===== src/rtl/cycle_uart_in.sv =====
// UART receiver: 2-flop synchronizer, framing FSM, byte-to-word joiner and show-ahead word FIFO.
// Optional 8E1 parity checking is enabled by defining CYCLE_UART_IN_PARITY_EN.
`default_nettype none

module cycle_uart_in #(
    parameter int WORD_SIZE = 32,
    parameter int WORD_PART = 8,
    parameter int MEM_SIZE  = 64,
    parameter int CLQ_FREQ  = 200_000_000,
    parameter int BAUD_RATE = 115200
) (
    input  logic                 clock,
    input  logic                 reset,
    input  logic                 sig,
    output logic [WORD_SIZE-1:0] data_out,
    output logic                 valid_out,
    input  logic                 ready_in,
    output logic                 full,
    output logic                 empty,
    output logic                 frame_err,
    output logic                 overflow
);

    localparam int CLKS_PER_BIT = CLQ_FREQ / BAUD_RATE;
    localparam int HALF_BIT     = CLKS_PER_BIT / 2;
    localparam int NUM_PARTS    = WORD_SIZE / WORD_PART;
    localparam int CNT_W        = (CLKS_PER_BIT > 1) ? $clog2(CLKS_PER_BIT) : 1;
    localparam int BIT_W        = (WORD_PART > 1) ? $clog2(WORD_PART) : 1;
    localparam int PART_W       = (NUM_PARTS > 1) ? $clog2(NUM_PARTS) : 1;
    localparam int ADDR_W       = (MEM_SIZE > 1) ? $clog2(MEM_SIZE) : 1;

    localparam logic [CNT_W-1:0]  CNT_LAST   = CNT_W'(CLKS_PER_BIT - 1);
    localparam logic [CNT_W-1:0]  CNT_HALF   = CNT_W'(HALF_BIT - 1);
    localparam logic [BIT_W-1:0]  BIT_LAST   = BIT_W'(WORD_PART - 1);
    localparam logic [PART_W-1:0] PART_LAST  = PART_W'(NUM_PARTS - 1);
    localparam logic [ADDR_W:0]   COUNT_FULL = (ADDR_W + 1)'(MEM_SIZE);

    typedef enum logic [2:0] {
        ST_ARM,
        ST_IDLE,
        ST_START,
        ST_DATA,
`ifdef CYCLE_UART_IN_PARITY_EN
        ST_PARITY,
`endif
        ST_STOP
    } state_t;

    logic                 sig_meta_q, sig_meta_d;
    logic                 sig_s_q, sig_s_d;
    logic                 sig_prev_q, sig_prev_d;

    state_t               state_q, state_d;
    logic [CNT_W-1:0]     cnt_q, cnt_d;
    logic [BIT_W-1:0]     bit_idx_q, bit_idx_d;
    logic [WORD_PART-1:0] shift_q, shift_d;
    logic                 byte_stb_q, byte_stb_d;
    logic                 ferr_q, ferr_d;

    logic [PART_W-1:0]    part_q, part_d;
    logic [WORD_SIZE-1:0] word_q, word_d;
    logic                 push_q, push_d;

    logic [WORD_SIZE-1:0] mem_q [MEM_SIZE];
    logic [ADDR_W-1:0]    wr_ptr_q, wr_ptr_d;
    logic [ADDR_W-1:0]    rd_ptr_q, rd_ptr_d;
    logic [ADDR_W:0]      count_q, count_d;
    logic                 full_q, full_d;
    logic                 empty_q, empty_d;
    logic                 ovf_q, ovf_d;
    logic [WORD_SIZE-1:0] data_q, data_d;

    logic                 do_pop;
    logic                 do_push;
    logic [ADDR_W:0]      remain;

    always_comb begin
        sig_meta_d = sig;
        sig_s_d    = sig_meta_q;
        sig_prev_d = sig_s_q;
    end

    // Receive FSM; every bit period is timed from the start-bit midpoint.
    always_comb begin
        state_d    = state_q;
        cnt_d      = cnt_q;
        bit_idx_d  = bit_idx_q;
        shift_d    = shift_q;
        byte_stb_d = 1'b0;
        ferr_d     = 1'b0;

        case (state_q)
            ST_ARM: begin
                if (!sig_s_q) begin
                    cnt_d = '0;
                end else if (cnt_q == CNT_LAST) begin
                    cnt_d   = '0;
                    state_d = ST_IDLE;
                end else begin
                    cnt_d = cnt_q + 1'b1;
                end
            end

            ST_IDLE: begin
                if (sig_prev_q && !sig_s_q) begin
                    cnt_d   = '0;
                    state_d = ST_START;
                end
            end

            ST_START: begin
                if (cnt_q == CNT_HALF) begin
                    cnt_d     = '0;
                    bit_idx_d = '0;
                    state_d   = sig_s_q ? ST_IDLE : ST_DATA;
                end else begin
                    cnt_d = cnt_q + 1'b1;
                end
            end

            ST_DATA: begin
                if (cnt_q == CNT_LAST) begin
                    cnt_d   = '0;
                    shift_d = WORD_PART'({sig_s_q, shift_q} >> 1);
                    if (bit_idx_q == BIT_LAST) begin
`ifdef CYCLE_UART_IN_PARITY_EN
                        state_d = ST_PARITY;
`else
                        state_d = ST_STOP;
`endif
                    end else begin
                        bit_idx_d = bit_idx_q + 1'b1;
                    end
                end else begin
                    cnt_d = cnt_q + 1'b1;
                end
            end

`ifdef CYCLE_UART_IN_PARITY_EN
            // Even parity: data bits plus parity bit must XOR to zero.
            ST_PARITY: begin
                if (cnt_q == CNT_LAST) begin
                    cnt_d = '0;
                    if (^{shift_q, sig_s_q}) begin
                        ferr_d  = 1'b1;
                        state_d = ST_ARM;
                    end else begin
                        state_d = ST_STOP;
                    end
                end else begin
                    cnt_d = cnt_q + 1'b1;
                end
            end
`endif

            ST_STOP: begin
                if (cnt_q == CNT_LAST) begin
                    cnt_d = '0;
                    if (sig_s_q) begin
                        byte_stb_d = 1'b1;
                        state_d    = ST_IDLE;
                    end else begin
                        ferr_d  = 1'b1;
                        state_d = ST_ARM;
                    end
                end else begin
                    cnt_d = cnt_q + 1'b1;
                end
            end

            default: begin
                cnt_d   = '0;
                state_d = ST_ARM;
            end
        endcase
    end

    // First byte of a word ends up in the most significant part after the shifts.
    always_comb begin
        word_d = word_q;
        part_d = part_q;
        push_d = 1'b0;

        if (ferr_q) begin
            word_d = '0;
            part_d = '0;
        end else if (byte_stb_q) begin
            word_d = (word_q << WORD_PART) | WORD_SIZE'(shift_q);
            if (part_q == PART_LAST) begin
                part_d = '0;
                push_d = 1'b1;
            end else begin
                part_d = part_q + 1'b1;
            end
        end
    end

    always_comb begin
        do_pop   = !empty_q && ready_in;
        do_push  = push_q && (!full_q || do_pop);
        wr_ptr_d = wr_ptr_q;
        rd_ptr_d = rd_ptr_q;
        count_d  = count_q;
        ovf_d    = ovf_q | (push_q && !do_push);
        data_d   = data_q;

        if (do_push) begin
            wr_ptr_d = wr_ptr_q + 1'b1;
        end
        if (do_pop) begin
            rd_ptr_d = rd_ptr_q + 1'b1;
        end

        case ({do_push, do_pop})
            2'b10:   count_d = count_q + 1'b1;
            2'b01:   count_d = count_q - 1'b1;
            default: count_d = count_q;
        endcase

        full_d  = (count_d == COUNT_FULL);
        empty_d = (count_d == '0);

        // Show-ahead head register; a push into an otherwise empty FIFO bypasses the memory.
        remain = count_q - {{ADDR_W{1'b0}}, do_pop};
        if (count_d != '0) begin
            if (remain == '0) begin
                data_d = word_q;
            end else begin
                data_d = mem_q[rd_ptr_d];
            end
        end
    end

    always_ff @(posedge clock) begin
        if (do_push) begin
            mem_q[wr_ptr_q] <= word_q;
        end
    end

    always_ff @(posedge clock) begin
        if (reset) begin
            sig_meta_q <= 1'b1;
            sig_s_q    <= 1'b1;
            sig_prev_q <= 1'b1;
            state_q    <= ST_ARM;
            cnt_q      <= '0;
            bit_idx_q  <= '0;
            shift_q    <= '0;
            byte_stb_q <= 1'b0;
            ferr_q     <= 1'b0;
            part_q     <= '0;
            word_q     <= '0;
            push_q     <= 1'b0;
            wr_ptr_q   <= '0;
            rd_ptr_q   <= '0;
            count_q    <= '0;
            full_q     <= 1'b0;
            empty_q    <= 1'b1;
            ovf_q      <= 1'b0;
            data_q     <= '0;
        end else begin
            sig_meta_q <= sig_meta_d;
            sig_s_q    <= sig_s_d;
            sig_prev_q <= sig_prev_d;
            state_q    <= state_d;
            cnt_q      <= cnt_d;
            bit_idx_q  <= bit_idx_d;
            shift_q    <= shift_d;
            byte_stb_q <= byte_stb_d;
            ferr_q     <= ferr_d;
            part_q     <= part_d;
            word_q     <= word_d;
            push_q     <= push_d;
            wr_ptr_q   <= wr_ptr_d;
            rd_ptr_q   <= rd_ptr_d;
            count_q    <= count_d;
            full_q     <= full_d;
            empty_q    <= empty_d;
            ovf_q      <= ovf_d;
            data_q     <= data_d;
        end
    end

    assign data_out  = data_q;
    assign valid_out = !empty_q;
    assign full      = full_q;
    assign empty     = empty_q;
    assign frame_err = ferr_q;
    assign overflow  = ovf_q;

endmodule

`default_nettype wire


===== config.mk =====
export PLATFORM = ihp-sg13g2
export DESIGN_NAME = cycle_uart_in
export DESIGN_NICKNAME = d
export VERILOG_FILES = /design/src/rtl/cycle_uart_in.sv
export SDC_FILE = /design/constraint.sdc
export NUM_CORES = 2
export LEC_CHECK = 0
export ABC_AREA = 1
export BUFFER_PORTS_ARGS = -buffer_cell sg13g2_buf_1
export CAP_MARGIN = 0
export CORE_MARGIN = 24
export CORE_UTILIZATION = 59
export CTS_CLUSTER_SIZE = 5
export DETAILED_ROUTE_END_ITERATION = 6
export HOLD_SLACK_MARGIN = 0.03
export PLACE_DENSITY = 0.78
export SYNTH_ARGS = -nofsm -noshare
export SYNTH_HDL_FRONTEND = slang
export SYNTH_SLANG_ARGS = --single-unit

===== constraint.sdc =====
create_clock -name clock -period 2.6 [get_ports clock]
set_input_delay 0.52 -clock clock [delete_from_list [all_inputs] [get_ports clock]]
set_output_delay 0.52 -clock clock [all_outputs]
set_load 0.03 [all_outputs]

After elaboration in Yosys (flattened, before gate mapping)
Memory sizes are Yosys's and may differ from the RTL's.
Index checks and enable logic that the tools add are counted.
Operators by class
  mux-type cells: 28
  reductions and logical operators: 21
  add/subtract/negate cells: 8
  bitwise operators: 5
  equality and inequality tests: 19
Operators with widths (number)
  $mux 11: 4
  $pmux 11 s4: 1
  $mux 32: 1
  $or 32x8->32: 1
  $mux 3: 10
  $ne 2x2->1 const B: 8
  $pmux 3 s5: 1
  $logic_not 7->1: 2
  $pmux 7 s2: 1
  $add 6x1->6 const B: 2
  $add 11x1->11 const B: 1
  $eq 11x10->1 const B: 1
  $eq 11x11->1 const B: 1
  $add 7x1->7 const B: 1
  $eq 7x7->1 const B: 1
  $reduce_and 7->1: 1
  $reduce_bool 7->1: 1
  $sub 7x1->7: 1
  $sub 7x1->7 const B: 1
  $eq 3x2->1 const B: 2
  $eq 3x3->1 const B: 2
  $mux 1: 6
  $mux 6: 1
  $pmux 3 s2: 1
  other kinds (17): 29
Storage, ports and cells
  RAM bits: 2048
  bits of input ports: 4
  word-level logic and storage cells: 101
  memories kept: 1
  output and inout bits: 37
  register bits after elaboration: 119
Memory list
  mem_q: words 64, width 32, rd ports 1, clocked after Yosys merged registers in 0, wr ports 1, line 64  | logic [WORD_SIZE-1:0] mem_q [MEM_SIZE];

Depth between registers and ports, before layout
  depth after elaboration: 7
  gate-level depth with buffers: 23
  mapped depth without buffers: 19

Worst setup path before layout
OpenSTA, ideal clock, no wires.
  kind: input port to flip-flop
  from: input ready_in
  to: register data_q[18], in the netlist data_out[18]
  setup time: 124 ps
  data required time: 2476 ps
  stages on the path: 21
  path buffers: 7
  setup slack: 591 ps
  arrival: 1886 ps
  path through: inv_2 -> nor2_2 -> nand3_1 -> buf_2 -> nand2_2 -> nand2_1 -> buf_4 -> inv_1 -> buf_8 -> buf_8 -> buf_8 -> buf_8 -> buf_8 -> a21oi_1 -> o21ai_1 -> nand3_1 -> nand3_1 -> nand3_1 -> nand2_1 -> nand3_1 -> a21oi_1
Between the ends
  word-level cells in the longest chain between the ends: 6
  elaborated cells on any way between the ends: 12
  those cells by class: add/sub (1); eq/ne (2); mux (3); reduce/logical (5); memory (1)
RTL lines
  start: declaration: line 17  | input logic ready_in,
  $logic_and 1x1->1 (*): line 199  | do_pop = !empty_q && ready_in;
  parallel branches: the longest is 5 deep, another holds $mem_v2 64x32
  end signal: assignment: line 280  | data_q <= data_d;
  end: declaration: line 71  | logic [WORD_SIZE-1:0] data_q, data_d;
Mark *: on every way between the ends.
A chain may end at the register's enable or synchronous reset.

Worst setup path in the final report
  from: register empty_q, in the netlist empty
  to: register data_q[24], in the netlist data_out[24]
Between the ends
  word-level cells in the longest chain between the ends: 7
  elaborated cells on any way between the ends: 13
  those cells by class: add/sub (1); eq/ne (2); mux (3); reduce/logical (6); memory (1)
RTL lines
  start: declaration: line 69  | logic empty_q, empty_d;
  start signal: assignment: line 278  | empty_q <= empty_d;
  $logic_not 1->1 (*): line 199
  $logic_and 1x1->1 (*): line 199
  parallel branches: the longest is 5 deep, another holds $mem_v2 64x32
Marked as above.

==> metrics.txt <==
# TYPE chip_impl_metric gauge
chip_impl_metric{name="slew-limit-headroom",unit="%"} 71.9
chip_impl_metric{name="internal_power",unit="mW"} 77.1
chip_impl_metric{name="floorplan.core_area",unit="um2"} 324000
chip_impl_metric{name="grt_antenna_before_repair",unit=""} 4
chip_impl_metric{name="antennaDiodeCount",unit=""} 0
chip_impl_metric{name="drc_violations_left",unit=""} 0
chip_impl_info{name="worstPathCellList",value="nor2_2 > buf_8 > nand3_1 > nand2_2 > nand2_2 > buf_4 > buf_8 > buf_2 > a21oi_1 > o21ai_1 > nand3_1 > nand3_1 > nand3_1 > nand3_1 > buf_8 > nand2_1 > buf_4 > nand2_1 > nand2_1 > nand2_1"} 1
chip_impl_metric{name="path_clk_slew",unit="ns"} 0.02
chip_impl_info{name="critical_path_class",value="reg2reg"} 1
chip_impl_metric{name="seq_power_share",unit="%"} 48.5
chip_impl_metric{name="number_of_register_bits_inferred_by_synthesis",unit=""} 2167
chip_impl_metric{name="drtPass1Iterations",unit=""} 5
chip_impl_metric{name="grt_pass1_vias",unit=""} 95200
chip_impl_metric{name="critical_path.n_buffers_inverters",unit=""} 6
chip_impl_metric{name="syn_to_final_growth",unit="%"} 26.7
chip_impl_metric{name="min_delay_path_depth",unit=""} 2
chip_impl_metric{name="timing.fmax",unit="MHz"} 406
chip_impl_metric{name="fillerInstances",unit=""} 13300
chip_impl_metric{name="drive_above_1_share",unit="%"} 9.37
chip_impl_metric{name="setup_clock_skew_after_layout",unit="ns"} 0.0162
chip_impl_metric{name="drv_fanout",unit=""} 1
chip_impl_metric{name="slowest_delay",unit="ns"} 0.27
chip_impl_metric{name="worst-endpoint-arrival",unit="ns"} 2.80
chip_impl_metric{name="metal3_wl",unit="um"} 205000
chip_impl_info{name="synth_comb_area_leader",value="simple AND/OR/NAND/NOR gates"} 1
chip_impl_metric{name="placement.cell_area",unit="um2"} 221000
chip_impl_metric{name="final.period_utilization",unit="%"} 94.7
chip_impl_info{name="r2r_start",value="empty"} 1
chip_impl_metric{name="postRouteAntennaNets",unit=""} 0
chip_impl_metric{name="synthesis.yosys.warnings",unit=""} 1
chip_impl_metric{name="nNetsFinal",unit=""} 16100
chip_impl_metric{name="cts_made_buffers",unit=""} 515
chip_impl_info{name="clock_tree_from_tritoncts",value="done"} 1
chip_impl_metric{name="power.clock.fraction",unit="%"} 44.6
chip_impl_info{name="hold_class",value="in2reg"} 1
chip_impl_metric{name="ys_types",unit=""} 33
chip_impl_metric{name="setup_viol_count_final",unit=""} 0
chip_impl_metric{name="route.final.wire_length",unit="um"} 483000
chip_impl_info{name="whs_endpoint",value="sig_meta_q"} 1
chip_impl_info{name="violations",value="fanout limit"} 1
chip_impl_metric{name="setup_slack_of_the_critical_path_after_layout",unit="ns"} 0.139
chip_impl_metric{name="initial_core_util",unit="%"} 59.6
chip_impl_info{name="run_status",value="complete, but fails checks"} 1
chip_impl_metric{name="synth_mux_area_share",unit="%"} 0.113
chip_impl_metric{name="synth_compound_area_share",unit="%"} 13.8
chip_impl_metric{name="combinationalPowerShare",unit="%"} 7.0
chip_impl_metric{name="drv_cap",unit=""} 0
chip_impl_metric{name="grt_pass1_wl",unit="um"} 716000
chip_impl_metric{name="hold_buffers",unit=""} 0
chip_impl_metric{name="cts_num_sinks",unit=""} 2167
chip_impl_metric{name="worst_r2r_path_depth",unit=""} 20
chip_impl_info{name="critical_path.startpoint_type",value="flop"} 1
chip_impl_metric{name="dr_total_vias",unit=""} 101000
chip_impl_metric{name="yosys.area_share.simple",unit="%"} 23.4
chip_impl_metric{name="synth_seq_area_share",unit="%"} 54.9
chip_impl_metric{name="floorplan.die_area",unit="um2"} 385000
chip_impl_metric{name="finalMaxSlewViolations",unit=""} 0
chip_impl_metric{name="avgViaCountPerCell",unit=""} 6.26
chip_impl_info{name="hold_start",value="sig"} 1
chip_impl_metric{name="hold_violations",unit=""} 0
chip_impl_metric{name="port_buffers",unit=""} 40
chip_impl_metric{name="clock_tree.htree_level_count",unit=""} 6
chip_impl_metric{name="switching_power_of_the_nets",unit="mW"} 16.7
chip_impl_metric{name="combined_area_of_all_synthesized_cells",unit="um2"} 193000
chip_impl_info{name="most-common-layout-cells",value="3192 x sg13g2_nand2_1, 2460 x sg13g2_o21ai_1, 2167 x sg13g2_dfrbpq_1, 2167 x sg13g2_tiehi, 1388 x sg13g2_nand3_1"} 1
chip_impl_metric{name="worst_ir_drop_vdd",unit="mV"} 23.5
chip_impl_metric{name="dp_hpwl",unit="um"} 359000
chip_impl_metric{name="parity_gate_share_of_the_synthesized_area_counting_xor_and_xnor_cells",unit="%"} 0.0751
chip_impl_metric{name="total_overflow_reported_by_the_global_router",unit=""} 0
chip_impl_metric{name="die_w",unit="um"} 620
chip_impl_metric{name="post_drt_wl_per_cell",unit="um"} 30.0
chip_impl_metric{name="timing.final.crit_period",unit="ns"} 2.46
chip_impl_metric{name="rrSetupSlack",unit="ns"} 0.14
chip_impl_info{name="endpoint_kind",value="flop"} 1
chip_impl_metric{name="static-leakage-power",unit="nW"} 6830
chip_impl_info{name="layout.cells.most_common",value="sg13g2_nand2_1"} 1
chip_impl_metric{name="drt-initial-drc-count",unit=""} 8312
chip_impl_metric{name="pre_cts_ws",unit="ns"} -0.529
chip_impl_metric{name="clk_path_buf_depth",unit=""} 4
chip_impl_metric{name="worstSetupPathDepth",unit=""} 20
chip_impl_metric{name="placementRows",unit=""} 150
chip_impl_info{name="reg2reg_to",value="data_out[24]"} 1
chip_impl_metric{name="global_placer_s_final_weighted_congestion",unit=""} 0.532
chip_impl_metric{name="switching_share",unit="%"} 17.8
chip_impl_metric{name="grt_usage",unit="%"} 15.5
chip_impl_metric{name="clkLatencyLatePin",unit="ns"} 0.48
chip_impl_metric{name="setup_total_negative_slack",unit="ns"} 0
chip_impl_metric{name="grt_start_max_net_pins",unit=""} 17
chip_impl_metric{name="die_h",unit="um"} 620
chip_impl_info{name="cp-startpoint",value="empty"} 1
chip_impl_info{name="topRoutingLayerUsed",value="Metal5"} 1
chip_impl_metric{name="cp.required",unit="ns"} 2.94
chip_impl_metric{name="synth.avg_cell_area",unit="um2"} 15.7
chip_impl_metric{name="metal4WireLength",unit="um"} 47100
chip_impl_metric{name="post_synth_inst_count",unit=""} 12300
chip_impl_metric{name="drt-metal2-wl",unit="um"} 230000
chip_impl_metric{name="count_of_inserted_tapcells",unit=""} 0
chip_impl_metric{name="power-per-cell-area",unit="nW/um2"} 383
chip_impl_info{name="clk_root_buffer_cell",value="sg13g2_buf_16"} 1
chip_impl_info{name="grt_setup_unrepaired",value="true"} 1
chip_impl_metric{name="stdcell_area",unit="um2"} 245000
chip_impl_info{name="timing.critical_path.max_delay_family",value="simple AND/OR/NAND/NOR gates"} 1
chip_impl_metric{name="tightest_slew",unit="ns"} 0.705
chip_impl_metric{name="top_level_ports",unit=""} 41
chip_impl_metric{name="worst-path-max-fanout",unit=""} 8
chip_impl_info{name="critical-path-top-cell-by-count",value="sg13g2_nand3_1"} 1
chip_impl_info{name="critPathSlowestCell",value="sg13g2_nand3_1"} 1
==> layer usage <==
| layer | global-route usage (%) | up-vias |
|---|---|---|
| Metal1 | - | 48000 |
| Metal2 | 37.9 | 46900 |
| Metal3 | 23.9 | 5737 |
| Metal4 | 1.49 | 159 |
| Metal5 | 0.0252 | - |
==> cells in the mapped netlist (all sizes together) <==
| cell | instances | area (um2) |
|---|---|---|
| xnor2 | 7 | 102 |
| and3 | 1 | 12.7 |
| nor3 | 31 | 281 |
| xor2 | 3 | 43.5 |
| nand3 | 1388 | 12600 |
| nor2 | 168 | 1230 |
| inv | 372 | 2040 |
| mux2 | 12 | 218 |
| nand2b | 649 | 5890 |
| nand2 | 3207 | 23300 |
| nand4 | 4 | 43.5 |
| nor4 | 5 | 54.4 |
| nand3b | 58 | 737 |
| nor2b | 108 | 983 |
| a21o | 3 | 38.1 |
| tiehi | 1 | 7.26 |
| a221oi | 2 | 29.0 |
| a22oi | 2 | 21.7 |
| dfrbpq | 2167 | 106000 |
| a21oi | 465 | 4220 |
| o21ai | 2460 | 22300 |
| buf | 1216 | 12900 |
| and2 | 5 | 45.4 |
==> logic make-up after synthesis <==
| kind of cell | Yosys count |
|---|---|
| AO/OA/AOI/OAI | 2932 |
| flip-flops | 2167 |
| other | 1 |
| XOR/XNOR | 10 |
| buffers and inverters | 1588 |
| AND/OR/NAND/NOR | 5624 |
| multiplexers | 12 |
==> per-stage QoR <==
stage	power (mW)	hold slack [ns]	utilization, %	cells
3_5_place_dp	52.0	0.263	68.0	15600
6_report	93.8	0.209	75.5	16100
3_3_place_gp	51.9	0.256	68.0	15600
4_1_cts	93.3	0.0385	75.4	16100
5_1_grt	95.4	0.0314	75.5	16100
2_1_floorplan	49.6	0.253	-	14500
==> state kept, by name (all words and copies together), names as in the netlist, 2 cells and up <==
signal     count
data_out      32
state_q        3
mem_q       2048
bit_idx_q      3
rd_ptr_q       6
word_q        32
part_q         2
cnt_q         11
shift_q        8
count_q        7
wr_ptr_q       6
==> repair_timing <==
item | 4_1_cts | 5_1_grt
hold endpoints to repair | 0 | 0
gates resized for setup | 2 | 20
pin swaps | 2 | 9
setup endpoints to repair | 10 | 17
setup buffers | 1 | 5
gates cloned | 0 | 0
==> power groups by stage <==
stage / combinational (mW) / clock, mW / sequential (mW)
floorplan: 3.78 / 0 / 45.8
global placement: 6.07 / 0 / 45.8
CTS: 6.27 / 41.6 / 45.5
finish: 6.52 / 41.8 / 45.5
global route: 7.01 / 43.0 / 45.5
detailed placement: 6.19 / 0 / 45.8
==> worst max-delay path by stage <==
stage / to
4_1_cts: data_out[24]
6_report: data_out[24]
2_1_floorplan: data_out[18]
3_5_place_dp: data_out[8]
5_1_grt: data_out[24]
3_3_place_gp: data_out[24]
==> cell type report <==
class | instances | area [um2] | area share (%)
Clock buffer | 530 | 24000 | 9.81
Inverter | 372 | 2040 | 0.834
Multi-Input combinational cell | 8578 | 72200 | 29.5
Sequential cell | 2167 | 106000 | 43.4
Tie cell | 2167 | 15700 | 6.42
Timing Repair Buffer | 2288 | 24700 | 10.1
Power figures use the tool's default switching activity.
